==> config.mk <==
export PLATFORM = ihp-sg13g2
export DESIGN_NAME = jump_ctrl
export DESIGN_NICKNAME = d
export VERILOG_FILES = /design/src/rtl/isa_pkg.sv /design/src/rtl/ret_stack.sv /design/src/rtl/jump_ctrl.sv
export SDC_FILE = /design/constraint.sdc
export NUM_CORES = 1
export LEC_CHECK = 0
export BUFFER_PORTS_ARGS = -buffer_cell sg13g2_buf_2
export CAP_MARGIN = 20
export CORE_UTILIZATION = 43
export CTS_BUF_LIST = sg13g2_buf_4 sg13g2_buf_8
export DETAILED_ROUTE_END_ITERATION = 6
export SYNTH_ARGS = -nofsm -noshare
export SYNTH_HDL_FRONTEND = slang
export SYNTH_SLANG_ARGS = --single-unit
==> constraint.sdc <==
create_clock -name clk -period 1.6 [get_ports clk]
set_input_delay 0.32 -clock clk [delete_from_list [all_inputs] [get_ports clk]]
set_output_delay 0.32 -clock clk [all_outputs]
set_load 0.005 [all_outputs]
==> src/rtl/isa_pkg.sv <==
// Shared ISA constants for the control-flow path: field widths, jump/call opcodes
// and the flag-condition evaluator used by the jump decoder.
package isa_pkg;

    localparam int ADDR_W  = 8;
    localparam int INSTR_W = 15;
    localparam int OP_W    = 7;

    localparam logic [OP_W-1:0] OP_JMP  = 7'h4D;
    localparam logic [OP_W-1:0] OP_JEQ  = 7'h4E;
    localparam logic [OP_W-1:0] OP_JNE  = 7'h4F;
    localparam logic [OP_W-1:0] OP_JGT  = 7'h50;
    localparam logic [OP_W-1:0] OP_JLT  = 7'h51;
    localparam logic [OP_W-1:0] OP_JGE  = 7'h52;
    localparam logic [OP_W-1:0] OP_JLE  = 7'h53;
    localparam logic [OP_W-1:0] OP_JCR  = 7'h54;
    localparam logic [OP_W-1:0] OP_JOV  = 7'h55;
    localparam logic [OP_W-1:0] OP_CALL = 7'h56;
    localparam logic [OP_W-1:0] OP_RET  = 7'h57;

    // Non-jump opcodes (including CALL/RET) report "not taken".
    function automatic logic jump_taken(
        input logic [OP_W-1:0] op,
        input logic            z,
        input logic            n,
        input logic            c,
        input logic            v
    );
        logic taken_s;
        case (op)
            OP_JMP:  taken_s = 1'b1;
            OP_JEQ:  taken_s = z;
            OP_JNE:  taken_s = ~z;
            OP_JGT:  taken_s = ~z & ~n;
            OP_JLT:  taken_s = n;
            OP_JGE:  taken_s = ~n;
            OP_JLE:  taken_s = z | n;
            OP_JCR:  taken_s = c;
            OP_JOV:  taken_s = v;
            default: taken_s = 1'b0;
        endcase
        return taken_s;
    endfunction

endpackage

==> src/rtl/ret_stack.sv <==
// Return-address LIFO. The caller guarantees push and pop are never asserted
// together; push while full and pop while empty are ignored.
module ret_stack #(
    parameter  int DEPTH = 4,
    parameter  int W     = 8,
    localparam int CW    = $clog2(DEPTH) + 1,
    localparam int PW    = (DEPTH > 1) ? $clog2(DEPTH) : 1
) (
    input  logic          clk,
    input  logic          rst,
    input  logic          push,
    input  logic          pop,
    input  logic [W-1:0]  din,
    output logic [W-1:0]  top,
    output logic [CW-1:0] cnt,
    output logic          full,
    output logic          empty
);

    logic [W-1:0]  mem_r [DEPTH];
    logic [CW-1:0] cnt_r;
    logic [PW-1:0] wr_idx_s;
    logic [PW-1:0] top_idx_s;

    assign full      = (cnt_r == CW'(DEPTH));
    assign empty     = (cnt_r == {CW{1'b0}});
    assign cnt       = cnt_r;
    assign wr_idx_s  = cnt_r[PW-1:0];
    assign top_idx_s = cnt_r[PW-1:0] - PW'(1);

    // Top-of-stack view, zero when nothing is stored.
    always_comb begin
        top = {W{1'b0}};
        if (!empty) begin
            top = mem_r[top_idx_s];
        end else begin
            top = {W{1'b0}};
        end
    end

    // Storage and occupancy update.
    always_ff @(posedge clk) begin
        if (rst) begin
            cnt_r <= {CW{1'b0}};
            for (int i = 0; i < DEPTH; i++) begin
                mem_r[i] <= {W{1'b0}};
            end
        end else if (push && !full) begin
            mem_r[wr_idx_s] <= din;
            cnt_r           <= cnt_r + CW'(1);
        end else if (pop && !empty) begin
            cnt_r <= cnt_r - CW'(1);
        end else begin
            cnt_r <= cnt_r;
        end
    end

endmodule

==> src/rtl/jump_ctrl.sv <==
// Control-flow unit in front of the PC: decodes jumps, CALL and RET in the same
// cycle as the fetched instruction and keeps the return-address stack.
module jump_ctrl #(
    parameter int INSTR_W     = 15,
    parameter int ADDR_W      = 8,
    parameter int PC_LAST     = 91,
    parameter int STACK_DEPTH = 4
) (
    input  logic                         clk,
    input  logic                         rst,
    input  logic [ADDR_W-1:0]            pc,
    input  logic [INSTR_W-1:0]           instr,
    input  logic                         flag_z,
    input  logic                         flag_n,
    input  logic                         flag_c,
    input  logic                         flag_v,
    output logic                         l,
    output logic [ADDR_W-1:0]            dataIM,
    output logic                         stk_err,
    output logic [$clog2(STACK_DEPTH):0] stk_cnt
);

    import isa_pkg::*;

    localparam int OPW = INSTR_W - ADDR_W;

    logic [OPW-1:0]    opcode_s;
    logic [ADDR_W-1:0] literal_s;
    logic [ADDR_W-1:0] ret_addr_s;
    logic [ADDR_W-1:0] stk_top_s;
    logic              stk_full_s;
    logic              stk_empty_s;
    logic              push_s;
    logic              pop_s;
    logic              err_evt_s;
    logic              stk_err_r;

    assign opcode_s  = instr[INSTR_W-1:ADDR_W];
    assign literal_s = instr[ADDR_W-1:0];

    // The return address follows the PC's own wrap rather than mod-2^ADDR_W.
    assign ret_addr_s = (pc == ADDR_W'(PC_LAST)) ? {ADDR_W{1'b0}} : (pc + ADDR_W'(1));

    // Same-cycle decode; reset suppresses the load and any stack traffic.
    always_comb begin
        l         = 1'b0;
        dataIM    = {ADDR_W{1'b0}};
        push_s    = 1'b0;
        pop_s     = 1'b0;
        err_evt_s = 1'b0;
        if (rst) begin
            l      = 1'b0;
            dataIM = {ADDR_W{1'b0}};
        end else begin
            case (opcode_s)
                OP_CALL: begin
                    if (!stk_full_s) begin
                        l      = 1'b1;
                        dataIM = literal_s;
                        push_s = 1'b1;
                    end else begin
                        err_evt_s = 1'b1;
                    end
                end
                OP_RET: begin
                    if (!stk_empty_s) begin
                        l      = 1'b1;
                        dataIM = stk_top_s;
                        pop_s  = 1'b1;
                    end else begin
                        err_evt_s = 1'b1;
                    end
                end
                default: begin
                    if (jump_taken(opcode_s, flag_z, flag_n, flag_c, flag_v)) begin
                        l      = 1'b1;
                        dataIM = literal_s;
                    end else begin
                        l      = 1'b0;
                        dataIM = {ADDR_W{1'b0}};
                    end
                end
            endcase
        end
    end

    // Sticky stack error, cleared only by reset.
    always_ff @(posedge clk) begin
        if (rst) begin
            stk_err_r <= 1'b0;
        end else if (err_evt_s) begin
            stk_err_r <= 1'b1;
        end else begin
            stk_err_r <= stk_err_r;
        end
    end

    assign stk_err = stk_err_r;

    ret_stack #(
        .DEPTH (STACK_DEPTH),
        .W     (ADDR_W)
    ) u_ret_stack (
        .clk   (clk),
        .rst   (rst),
        .push  (push_s),
        .pop   (pop_s),
        .din   (ret_addr_s),
        .top   (stk_top_s),
        .cnt   (stk_cnt),
        .full  (stk_full_s),
        .empty (stk_empty_s)
    );

endmodule

==> After elaboration in Yosys (flattened, before gate mapping) <==
Memory sizes are Yosys's and may differ from the RTL's.
Cells that the tools add are included.
{ "totals": {"regBits": 4, "ram_bits": 32, "out_inout_bits": 13, "memories": 1} }
{ "memory_table": {"columns": ["name", "depth", "word_bits", "rd", "rd_clocked_by_memory_dff", "write_ports", "line", "source"], "rows": [
  ["u_ret_stack.mem_r", 4, 8, 1, 0, 4, "ret_stack.sv:20", "logic [W-1:0] mem_r [DEPTH];"]
]} }
{ "classes": {"add_sub_neg": 4, "eq_ne": 13, "mux": 32, "n_bitwise": 4, "n_reduce_logical": 8} }
{ "ops": {"columns": ["op", "n"], "rows": [
  ["$eq A7 B7 Y1 const B", 11],
  ["$mux W8", 6],
  ["$mux W1", 19],
  ["$pmux W8 S2", 1],
  ["$pmux W1 S9", 1],
  ["$add A8 B1 Y8 const B", 1],
  ["$eq A8 B7 Y1 const B", 1],
  ["$reduce_or A8 Y1", 1],
  ["$mux W3", 2],
  ["$pmux W1 S2", 2],
  ["$add A3 B1 Y3 const B", 1],
  ["$eq A3 B3 Y1 const B", 1],
  ["$logic_not A3 Y1", 1],
  ["$sub A3 B1 Y3 const B", 1],
  ["$logic_and A1 B1 Y1", 2],
  ["$logic_not A1 Y1", 2],
  ["$mux W2", 1],
  ["$not A1 Y1", 2],
  ["$reduce_bool A2 Y1", 1],
  ["$reduce_or A2 Y1", 1],
  ["$sub A2 B1 Y2 const B", 1],
  ["$and A1 B1 Y1", 1],
  ["$or A1 B1 Y1", 1]
]} }

==> Depth between registers and ports, before layout <==
Gate-level depths: netlist (run 1).
{ "depth": {"word_depth": 10, "depth_mapped": 8, "mapped_depth_nobuf": 6} }

==> Cells and area by module <==
Synthesis (run 1) repeated with hierarchy kept, for this count alone.
{ "hier_totals": {"hier_cells": 296, "area_unflattened_um2": 4566.5} }
{ "by_module_without_submodules": {"columns": ["module", "n_inst", "cells_per_inst", "area_per_inst_um2", "seq_area_each_um2"], "rows": [
  ["ret_stack", 1, 195, 3458.2, 1714.6],
  ["jump_ctrl", 1, 101, 1108.2, 49.0]
]} }

==> Worst setup path after synthesis (run 1) <==
No wires, ideal clock.
{ "synth_path": {"kind": "input port to output port", "from": "input instr[8]", "to": "output dataIM[0]", "arrival_time_ns": 1.168, "required_time_ns": 1.280, "path_slack_ns": 0.112, "path_stages": 8, "n_path_buf": 2, "path_cell_list": "buf_8 -> nand2b_2 -> nor4_2 -> a22oi_1 -> o21ai_1 -> buf_1 -> a22oi_1 -> nor2_1"} }
{ "synth_via": {"elab_chain_cells": 7, "elab_cells_between_ends": 17, "classes_between": "eq/ne (11); mux (6)"} }
{ "synth_rtl": {"columns": ["item", "line", "source"], "rows": [
  ["start: declaration", "jump_ctrl.sv:12", "input logic [INSTR_W-1:0] instr,"],
  ["$eq A7 B7 Y1", "isa_pkg.sv:30", "case (op)"],
  ["$pmux W1 S9", "isa_pkg.sv:30", null],
  ["$mux W1", "jump_ctrl.sv:55", "case (opcode_s)"],
  ["$mux W1", "jump_ctrl.sv:51", "if (rst) begin"],
  ["$mux W8", "jump_ctrl.sv:75", "if (jump_taken(opcode_s, flag_z, flag_n, flag_c, flag_v)) begin"],
  ["$pmux W8 S2 *", "jump_ctrl.sv:55", null],
  ["$mux W8 *", "jump_ctrl.sv:51", null],
  ["end: declaration", "jump_ctrl.sv:18", "output logic [ADDR_W-1:0] dataIM,"]
]} }
Mark *: on every way between the ends. The rest lies on a longest branch, timed or not. The select of a mux whose other input is x is not followed.

==> Worst setup path after layout (run 1) <==
{ "layout_path": {"from": "input instr[13]", "to": "output dataIM[5]"} }
Same word-level chain as after synthesis.

==> impl_metrics.env, run 1 <==
export IMPL_r2r_start="u_ret_stack.cnt[1]$_SDFFE_PP0P_"
export IMPL_antenna_cells=0
export IMPL_yosys_warnings=1
export IMPL_synth_top_area_share_pct=44.74
export IMPL_p_sw_w=0.0003027
export IMPL_hpwl_um=6662
export IMPL_p_sw_share_pct=16.86
export IMPL_busiest_layer="Metal2"
export IMPL_use_metal2_pct=16.97
export IMPL_tap_cells=0
export IMPL_p_seq_share_pct=67.8
export IMPL_h_tree_depth=3
export IMPL_row_count=24
export IMPL_p_clk_share_pct=24.4
export IMPL_place_area_mm2=0.004776
export IMPL_synth_seq_cells=36
export IMPL_drv_cap=0
export IMPL_place_congestion=0.5115
export IMPL_rsz0062_at_grt="yes"
export IMPL_path_class="in2out"
export IMPL_cts_tree="built"
export IMPL_cp_buffers_inverters=4
export IMPL_path_cells="buf_16 > nand2b_2 > buf_4 > nor4_2 > a22oi_1 > o21ai_1 > buf_2 > a22oi_1 > nor2_1 > buf_2"
export IMPL_start_util_pct=45.73
export IMPL_timing_final_crit_share_pct=103.7
export IMPL_outcome="finished with violations"
export IMPL_cts_hold_buf=0
export IMPL_timing_critical_path_slowest_stage_cell="nor4_2"
export IMPL_antenna_found_initial=0
export IMPL_die_height_um=130.8
export IMPL_numClockSinks=36
export IMPL_cp_data_required_time_ns=1.28
export IMPL_die_area_mm2=0.01710
export IMPL_vias=2108
export IMPL_fin_skew_ns=0.01003
export IMPL_final_hold_viol_count=0
export IMPL_power_density_mw_per_mm2=353.3
export IMPL_cp_end_kind="output pin"
export IMPL_cp_startpoint="instr[13]"
export IMPL_ys_seq_area_share_pct=44.74
export IMPL_fin_ws_ns=-0.05849
export IMPL_synth_area_mm2=0.003943
export IMPL_critical_path_top_delay_family="buffers and inverters"
export IMPL_cpPeakStageDelay_ns=0.16
export IMPL_max_freq_mhz=603.0
export IMPL_peakVddDrop_v=0.005753
export IMPL_gr_usage_metal3_pct=11.78
export IMPL_cp_start_kind="input pin"
export IMPL_avgSynthCellArea_um2=16.23
export IMPL_io_buffers=41
export IMPL_clock_latency_ns=0.23
export IMPL_clockBufferDepth=2
export IMPL_numCtsBuffers=9
export IMPL_synthDistinctLibCells=32
export IMPL_failed_checks="setup timing"
export IMPL_worstMarginPinSlew_ns=0.2958
export IMPL_reg2reg_depth=8
export IMPL_syn_inst=243
export IMPL_cp_arrival_ns=1.34
export IMPL_crit_fanout=4
export IMPL_area_delta_synth_final_pct=28.90
export IMPL_p_comb_share_pct=7.8
export IMPL_dieWidth_um=130.8
export IMPL_grt_pass1_wl_um=13530
export IMPL_relSlewSlack_pct=88.20
export IMPL_r2r_end="u_ret_stack.mem_r[1][3]$_SDFFCE_PN0P_"
export IMPL_regToRegSetupSlack_ns=0.34
export IMPL_fillers=501
export IMPL_grt_pass1_vias=2166
export IMPL_grt_max_degree=9
export IMPL_core_mm2=0.008622
export IMPL_track_usage_pct=7.098
export IMPL_placedCellCount=345
export IMPL_grt_overflow_total=0
export IMPL_drtPass1Iterations=4
export IMPL_yosys_area_top_type="dfrbpq_1"
export IMPL_design_area_mm2=0.005082
export IMPL_final_util_pct=58.94
export IMPL_ant_nets=0
export IMPL_instances_no_fill=366
export IMPL_p_int_w=0.001493
export IMPL_finalSetupViolCount=8
export IMPL_min_period_ns=1.658
export IMPL_via_per_inst=5.760
export IMPL_post_drt_wl_per_cell_um=23.24
export IMPL_layout_nets=393
export IMPL_timing_hold_ws_ns=0.2855
export IMPL_crit_cells=10
export IMPL_critPathCapture="dataIM[5]"
export IMPL_drive_gt1_share_pct=21.31
export IMPL_ctsRootBufferMaster="buf_4"
export IMPL_routed_wl_um=8507
export IMPL_first_iter_violations=120
export IMPL_hold_class="reg2reg"
export IMPL_io_pins=42
export IMPL_drc_errors=0
export IMPL_synth_area_top_cells="dfrbpq_1 (45%), mux4_1 (7.7%), nand2_1 (6.4%), o21ai_1 (5.5%), nor2_1 (4.4%)"
export IMPL_drv_fanout=0
export IMPL_finalMaxSlewViolations=0
export IMPL_clkSlewWorstSetupHoldPaths_ns=0.04
export IMPL_grt_metal4_usage_pct=0.3001
export IMPL_leakage_nw=237.3
==> layout by cell type, fill, tap and decap left out, types with 2 or more instances in the layout <==
master / n
a22oi_1: 11
buf_4: 16
tiehi: 36
nand2_1: 34
nor3_1: 6
a21oi_1: 11
nor2b_1: 10
nor2_2: 2
a21o_1: 2
nand2b_1: 4
a221oi_1: 3
and2_1: 2
nand2_2: 2
nand3_1: 6
o21ai_1: 24
nand4_1: 2
mux4_1: 8
nor4_1: 4
xor2_1: 6
nand3b_1: 4
nor2_1: 22
inv_1: 12
xnor2_1: 4
nor4_2: 6
or3_1: 3
buf_2: 44
nand2b_2: 2
buf_1: 37
dfrbpq_1: 35
==> sequential cells by signal (all words and copies together), names as in the netlist <==
signal and cells:
u_ret_stack.mem_r 32, stk_err 1, u_ret_stack.cnt 3
==> through the flow <==
step                total power, W  TNS [ns]  setup WS, ns
floorplan                 0.001302         0        0.1119
global placement          0.001360   -0.1955      -0.06522
detailed placement        0.001361   -0.3445      -0.07351
CTS                       0.001802  -0.06153      -0.02777
global route              0.001861    -1.030       -0.1518
finish                    0.001796   -0.2795      -0.05849
==> cells by family (layout without fill, tap and decap cells) <==
kind of cell	count (synthesis)	count (layout)	share of synthesized area, %
compound gates	51	51	12.83
simple gates	114	114	26.19
mux	8	8	7.732
flops	36	36	44.74
xor+xnor	10	10	3.682
buf+inv	23	111	4.648
other cells	1	36	0.1841
==> Yosys cell counts <==
cell / instances
nand4_1: 2
nand3b_1: 4
buf_8: 1
nand2_1: 35
a221oi_1: 3
inv_1: 9
nand3_1: 6
nor3_2: 1
nor2b_1: 11
and2_1: 2
tiehi: 1
nor4_2: 3
buf_4: 2
nor4_1: 7
and4_1: 1
nor2_1: 24
nand2b_2: 2
xor2_1: 6
a21o_1: 2
buf_1: 10
xnor2_1: 4
dfrbpq_1: 36
a21oi_1: 11
nor3_1: 6
or2_1: 2
nand2b_1: 4
a22oi_1: 11
or3_1: 3
o21ai_1: 24
nand2_2: 1
mux4_1: 8
buf_2: 1
==> worst min path at each step <==
stage,cells after the start,end,from
2_1_floorplan,2,u_ret_stack.mem_r[0][2]$_SDFFCE_PN0P_,u_ret_stack.mem_r[0][2]$_SDFFCE_PN0P_
3_3_place_gp,2,u_ret_stack.mem_r[1][5]$_SDFFCE_PN0P_,u_ret_stack.mem_r[1][5]$_SDFFCE_PN0P_
3_5_place_dp,2,u_ret_stack.mem_r[1][6]$_SDFFCE_PN0P_,u_ret_stack.mem_r[1][6]$_SDFFCE_PN0P_
4_1_cts,2,u_ret_stack.mem_r[1][6]$_SDFFCE_PN0P_,u_ret_stack.mem_r[1][6]$_SDFFCE_PN0P_
5_1_grt,2,u_ret_stack.mem_r[2][5]$_SDFFCE_PN0P_,u_ret_stack.mem_r[2][5]$_SDFFCE_PN0P_
6_report,2,stk_err$_SDFFE_PP0P_,stk_err$_SDFFE_PP0P_
==> power groups by stage <==
| stage | combinational [W] | sequential [W] | clock (W) |
|---|---|---|---|
| 3_3_place_gp | 0.000128 | 0.00123 | 0 |
| 2_1_floorplan | 0.0000700 | 0.00123 | 0 |
| 3_5_place_dp | 0.000128 | 0.00123 | 0 |
| 4_1_cts | 0.000136 | 0.00122 | 0.000449 |
| 6_report | 0.000140 | 0.00122 | 0.000439 |
| 5_1_grt | 0.000154 | 0.00122 | 0.000491 |
==> metal layers <==
layer   routed length (µm)  vias up  share of wire, %
Metal1                   -     1106                 -
Metal2                4308      964                51
Metal3                4007       38                47
Metal4                 191        0               2.2
Metal5                   0        -                 0
==> cell type report <==
cell class | instances | area (µm²) | area share [%]
Clock inverter | 4 | 21.77 | 0.4284
Tie cell | 36 | 261.3 | 5.141
Clock buffer | 9 | 130.6 | 2.571
Sequential cell | 36 | 1765 | 34.74
Multi-Input combinational cell | 183 | 2038 | 40.09
Timing Repair Buffer | 89 | 814.7 | 16.03
Inverter | 9 | 50.80 | 0.9996
==> tightest hold or removal path, cell delays in order, from the launching register on <==
cell	delay, ns
dfrbpq_1	0.18
a21oi_1	0.05
nor2_1	0.03
==> repair_timing <==
action | 4_1_cts | 5_1_grt
resized for setup | 10 | 4
setup endpoints to repair | 8 | 9
pin swaps | 6 | 8
setup buffers | 7 | 1
Power figures use the tool's default switching activity.
==> run 2: changes to the inputs <==
--- a/config.mk
+++ b/config.mk
@@ -7,6 +7,7 @@
 export LEC_CHECK = 0
 export BUFFER_PORTS_ARGS = -buffer_cell sg13g2_buf_2
 export CAP_MARGIN = 20
+export CORE_ASPECT_RATIO = 0.75
 export CORE_UTILIZATION = 43
 export CTS_BUF_LIST = sg13g2_buf_4 sg13g2_buf_8
 export DETAILED_ROUTE_END_ITERATION = 6
==> run 2 against run 1 <==
Net effect:
- the flow still finishes with violations (setup timing)
- fmax decreased by 1.6%
- final cell count is 0.82% lower
- design area rose by 0.57%
- register-to-register slack got worse by 0.06 ns
- die area grew 0.41%
- utilization shrank 0.37 points
- wire length up 4.0%
- critical path depth is the same
- combinational power is 7% higher
- non-clock buffer count is 3 lower
- setup slack got worse by 0.027 ns
- hold slack gained 0.00098 ns
==> impl_metrics.env, run 2 (synthesized netlist as in run 1, its figures left out) <==
export IMPL_cp_arrival_ns=1.37
export IMPL_drv_fanout=0
export IMPL_design_area_mm2=0.005111
export IMPL_whs_endpoint="u_ret_stack.mem_r[1][2]$_SDFFCE_PN0P_"
export IMPL_drtPass1Iterations=5
export IMPL_finalSetupViolCount=8
export IMPL_failed_checks="setup timing"
export IMPL_die_height_um=117.9
export IMPL_p_sw_share_pct=17.23
export IMPL_numCtsBuffers=9
export IMPL_total_power_w=0.001812
export IMPL_crit_fanout=4
export IMPL_start_util_pct=45.19
export IMPL_fin_skew_ns=0.007124
export IMPL_max_freq_mhz=593.2
export IMPL_h_tree_depth=3
export IMPL_layout_nets=390
export IMPL_p_sw_w=0.0003121
export IMPL_fin_ws_ns=-0.08579
export IMPL_core_mm2=0.008725
export IMPL_gr_usage_metal3_pct=12.90
export IMPL_hold_start="u_ret_stack.mem_r[1][2]$_SDFFCE_PN0P_"
export IMPL_path_class="in2out"
export IMPL_die_area_mm2=0.01717
export IMPL_ctsRootBufferMaster="buf_4"
export IMPL_final_common_cell="buf_2"
export IMPL_place_congestion=0.5174
export IMPL_reg2reg_depth=8
export IMPL_cts_hold_buf=0
export IMPL_drv_cap=0
export IMPL_layout_common_cells="buf_2 (48), tiehi (36), dfrbpq_1 (35)"
export IMPL_antenna_found_initial=0
export IMPL_power_density_mw_per_mm2=354.4
export IMPL_p_seq_share_pct=67.2
export IMPL_area_delta_synth_final_pct=29.64
export IMPL_hold_path_depth=2
export IMPL_numClockSinks=36
export IMPL_drc_errors=0
export IMPL_io_buffers=41
export IMPL_first_iter_violations=73
export IMPL_cts_tree="built"
export IMPL_largest_reg_flops=32
export IMPL_grt_metal4_usage_pct=0.2458
export IMPL_relSlewSlack_pct=89.91
export IMPL_regToRegSetupSlack_ns=0.28
export IMPL_fillers=500
export IMPL_use_metal2_pct=16.88
export IMPL_busiest_layer="Metal2"
export IMPL_outcome="finished with violations"
export IMPL_rsz0062_at_grt="yes"
export IMPL_row_count=21
export IMPL_grt_pass1_wl_um=14210
export IMPL_hpwl_um=6911
export IMPL_grt_max_degree=9
export IMPL_finalMaxSlewViolations=0
export IMPL_peakVddDrop_v=0.004058
export IMPL_timing_final_crit_share_pct=105.4
export IMPL_r2r_end="u_ret_stack.mem_r[1][6]$_SDFFCE_PN0P_"
export IMPL_r2r_start="u_ret_stack.cnt[1]$_SDFFE_PP0P_"
export IMPL_drive_gt1_share_pct=22.04
export IMPL_tap_cells=0
export IMPL_largest_register="u_ret_stack.mem_r"
export IMPL_clock_latency_ns=0.23
export IMPL_routed_wl_um=8849
export IMPL_cp_start_kind="input pin"
export IMPL_ant_nets=0
export IMPL_cp_data_required_time_ns=1.28
export IMPL_track_usage_pct=7.379
export IMPL_p_comb_share_pct=8.3
export IMPL_io_pins=42
export IMPL_grt_overflow_total=0
export IMPL_clockBufferDepth=2
export IMPL_hold_class="reg2reg"
export IMPL_dieWidth_um=145.6
export IMPL_cp_end_kind="output pin"
export IMPL_final_hold_viol_count=0
export IMPL_antenna_cells=0
export IMPL_via_per_inst=5.802
export IMPL_vias=2106
export IMPL_p_int_w=0.001499
export IMPL_worstMarginPinSlew_ns=0.2531
export IMPL_clkSlewWorstSetupHoldPaths_ns=0.04
export IMPL_grt_pass1_vias=2287
export IMPL_min_period_ns=1.686
export IMPL_p_clk_share_pct=24.6
export IMPL_leakage_nw=245.8
export IMPL_place_area_mm2=0.004717
export IMPL_post_drt_wl_per_cell_um=24.38
==> run 2: cell count changes in the layout (fill, tap and decap cells not counted), moves of 2 or more <==
cell     previous run  this run
buf_2              44        48
buf_8               0         3
nand2_2             2         4
buf_1              37        33
nand2_1            34        32
buf_4              16         9
==> run 2: worst max path at each step <==
stage	start	end	slack, ns
CTS	instr[14]	dataIM[2]	-0.06
finish	instr[13]	dataIM[3]	-0.09
global placement	instr[13]	dataIM[3]	-0.08
detailed placement	instr[13]	dataIM[2]	-0.13
global route	instr[10]	dataIM[3]	-0.19
floorplan	instr[8]	dataIM[0]	0.11
==> run 2: timing repair <==
| action | CTS | global route |
|---|---|---|
| gates resized for setup | 12 | 9 |
| endpoints found under the setup margin | 8 | 17 |
| setup buffers | 12 | 4 |
| pin swaps | 13 | 6 |
==> run 2: power groups by stage <==
stage / Combinational (W) / Clock (W) / Sequential, W
final: 0.000150 / 0.000445 / 0.00122
after global placement: 0.000127 / 0 / 0.00123
after global routing: 0.000165 / 0.000491 / 0.00122
after detailed placement: 0.000129 / 0 / 0.00123
after CTS: 0.000144 / 0.000450 / 0.00122
after floorplan: 0.0000700 / 0 / 0.00123
==> run 2: stage by stage <==
stage	std cells	hold WS (ns)	utilization [%]	setup WS (ns)	setup TNS, ns
after global placement	340	0.2726	54.07	-0.07809	-0.4486
after detailed placement	340	0.2770	54.07	-0.1289	-0.8844
after CTS	365	0.2882	58.12	-0.06376	-0.3531
final	363	0.2864	58.58	-0.08579	-0.4836
after global routing	363	0.3039	58.58	-0.1943	-1.357
after floorplan	278	0.2622	-	0.1119	0
==> run 2: metal layers <==
layer | wire [µm] | vias up
Metal3 | 4418 | 28
Metal1 | - | 1097
Metal5 | 0 | -
Metal2 | 4294 | 981
Metal4 | 136 | 0
==> run 2: worst max-delay path: stages <==
cell and delay, ns:
buf_8 0.06, nand2b_2 0.11, buf_1 0.08, nor4_2 0.18
a22oi_1 0.10, o21ai_1 0.09, buf_2 0.16, a22oi_1 0.10
nor2_1 0.07, buf_2 0.09
==> run 2: layout make-up <==
type	instances	area, µm²	area share [%]
clock buffers	9	130.6	2.556
clock inverters	4	21.77	0.4260
inverters	9	48.99	0.9585
multi-input cells	183	2047	40.04
flip-flops and latches	36	1765	34.54
tie cells	36	261.3	5.112
repair buffers	86	836.4	16.36
==> run 3: changes to the inputs <==
--- a/config.mk
+++ b/config.mk
@@ -11,6 +11,7 @@
 export CORE_UTILIZATION = 43
 export CTS_BUF_LIST = sg13g2_buf_4 sg13g2_buf_8
 export DETAILED_ROUTE_END_ITERATION = 6
+export PLACE_DENSITY = 0.67
 export SYNTH_ARGS = -nofsm -noshare
 export SYNTH_HDL_FRONTEND = slang
 export SYNTH_SLANG_ARGS = --single-unit
==> constraint.sdc (replaced) <==
create_clock -name clk -period 1.44 [get_ports clk]
set_input_delay 0.288 -clock clk [delete_from_list [all_inputs] [get_ports clk]]
set_output_delay 0.288 -clock clk [all_outputs]
set_load 0.005 [all_outputs]
==> run 3 against run 2 <==
Net effect:
- the run still ends with setup timing unresolved
- non-clock buffer count increased by 10
- clock-buffer cell count unchanged
- clock skew about the same
- utilization increased by 0.71 points
- global-route usage decreased by 0.12 points
- wire length decreased by 0.78%
- critical path type unchanged
- final cell count increased by 2.8%
- die area unchanged
- design area increased by 1.2%
- first-iteration DRC count increased by 9.6%
==> impl_metrics.env, run 3 (synthesized netlist as in run 1, its figures left out) <==
export IMPL_relSlewSlack_pct=91.22
export IMPL_hold_path_depth=2
export IMPL_via_per_inst=5.496
export IMPL_fin_skew_ns=0.006905
export IMPL_rsz0062_at_grt="yes"
export IMPL_crit_cells=9
export IMPL_wl_metal2_um=4500
export IMPL_setup_tns_ns=-1.068
export IMPL_worstMarginPinSlew_ns=0.2203
export IMPL_cts_tree="built"
export IMPL_numClockSinks=36
export IMPL_hpwl_um=6914
export IMPL_die_height_um=117.9
export IMPL_cp_arrival_ns=1.31
export IMPL_layout_nets=400
export IMPL_timing_critical_path_slowest_stage_cell="nor4_2"
export IMPL_io_buffers=41
export IMPL_place_congestion=0.5085
export IMPL_ant_nets=0
export IMPL_timing_hold_ws_ns=0.2907
export IMPL_drive_gt1_share_pct=22.52
export IMPL_fin_ws_ns=-0.1563
export IMPL_finalMaxSlewViolations=0
export IMPL_io_pins=42
export IMPL_grt_max_degree=9
export IMPL_final_hold_viol_count=0
export IMPL_numCtsBuffers=9
export IMPL_core_mm2=0.008725
export IMPL_min_period_ns=1.596
export IMPL_reg2reg_depth=8
export IMPL_cpPeakStageDelay_ns=0.16
export IMPL_first_iter_violations=80
export IMPL_outcome="finished with violations"
export IMPL_antenna_found_initial=0
export IMPL_dieWidth_um=145.6
export IMPL_failed_checks="setup timing"
export IMPL_dr_wl_metal3_um=4221
export IMPL_cp_buffers_inverters=3
export IMPL_cp_start_kind="input pin"
export IMPL_drtPass1Iterations=4
export IMPL_start_util_pct=45.19
export IMPL_routed_wl_um=8780
export IMPL_area_delta_synth_final_pct=31.20
export IMPL_cp_end_kind="output pin"
export IMPL_die_area_mm2=0.01717
export IMPL_clockBufferDepth=2
export IMPL_wl_metal4_um=52
export IMPL_post_drt_wl_per_cell_um=23.54
export IMPL_clkSlewWorstSetupHoldPaths_ns=0.04
export IMPL_grt_overflow_total=0
export IMPL_path_cells="buf_2 > nand2_2 > nor4_2 > a221oi_1 > o21ai_1 > buf_2 > a22oi_1 > nor2_1 > buf_2"
export IMPL_peakVddDrop_v=0.003266
export IMPL_path_class="in2out"
export IMPL_drc_errors=0
export IMPL_largest_register="u_ret_stack.mem_r"
export IMPL_hold_class="reg2reg"
export IMPL_top_layer="Metal5"
export IMPL_track_usage_pct=7.262
export IMPL_crit_fanout=4
export IMPL_grt_pass1_wl_um=13960
export IMPL_vias=2050
export IMPL_tap_cells=0
export IMPL_h_tree_depth=3
export IMPL_cp_data_required_time_ns=1.15
export IMPL_row_count=21
export IMPL_final_common_cell="buf_2"
export IMPL_finalSetupViolCount=8
export IMPL_drv_cap=0
export IMPL_timing_final_crit_share_pct=110.9
export IMPL_drv_fanout=0
export IMPL_leakage_nw=243.1
export IMPL_total_power_w=0.002006
export IMPL_ctsRootBufferMaster="buf_4"
export IMPL_power_density_mw_per_mm2=387.9
export IMPL_grt_pass1_vias=2198
export IMPL_crit_top_cell="buf_2"
export IMPL_layout_common_cells="buf_2 (50), buf_1 (38), dfrbpq_1 (36), tiehi (36), nand2_1 (32)"
export IMPL_clock_latency_ns=0.23
export IMPL_max_freq_mhz=626.5
export IMPL_critical_path_top_delay_family="compound AO/OA/AOI/OAI gates"
export IMPL_largest_reg_flops=32
export IMPL_cts_hold_buf=0
export IMPL_antenna_cells=0
-- run 3: per-stage QoR --
stage	utilization, %	instances	setup WS (ns)	cell area [µm²]
2_1_floorplan	-	278	0.01591	4197
3_3_place_gp	55.33	353	-0.1489	4828
3_5_place_dp	55.33	353	-0.1669	4828
4_1_cts	58.60	371	-0.1296	5113
5_1_grt	59.28	373	-0.2534	5173
6_report	59.28	373	-0.1563	5173
-- run 3: worst min-delay path: cells and delay by family, from the launching register on --
| kind | cells | cell delay (ns) |
|---|---|---|
| AOI/OAI and AO/OA | 1 | 0.04 |
| DFF | 1 | 0.18 |
| and+or+nand+nor | 1 | 0.03 |
-- run 3: path summary, 6_finish.rpt --
check,startpoint,to,slack (ns)
setup / recovery,instr[10],dataIM[4],-0.16
hold reg to reg,stk_err$_SDFFE_PP0P_,stk_err$_SDFFE_PP0P_,0.29
hold / removal,stk_err$_SDFFE_PP0P_,stk_err$_SDFFE_PP0P_,0.29
setup reg to reg,u_ret_stack.cnt[1]$_SDFFE_PP0P_,u_ret_stack.mem_r[1][2]$_SDFFCE_PN0P_,0.18
-- run 3: layer usage --
layer | vias up | global-route usage (%)
Metal4 | 2 | 0
Metal1 | 1114 | -
Metal2 | 918 | 16.96
Metal3 | 16 | 12.61
Metal5 | - | 0
-- run 3: power breakdown --
group / internal (W) / total, W / switching [W]
clock: 0.000237 / 0.000489 / 0.000252
sequential: 0.00135 / 0.00135 / 0.000000885
combinational: 0.0000747 / 0.000165 / 0.0000905
total: 0.00166 / 0.00201 / 0.000343
-- run 3: cell type report --
| cell class | instances | area, µm² |
|---|---|---|
| Fill cell | 497 | 3553 |
| Clock buffer | 9 | 130.6 |
| Multi-Input combinational cell | 183 | 2052 |
| Clock inverter | 4 | 21.77 |
| Timing Repair Buffer | 96 | 894.5 |
| Inverter | 9 | 48.99 |
| Sequential cell | 36 | 1764 |
| Tie cell | 36 | 261.3 |
-- run 3: what timing repair did --
action | in CTS | in global routing
setup endpoints to repair | 9 | 14
gates resized for setup | 10 | 9
pin swaps | 8 | 6
setup buffers | 5 | 2
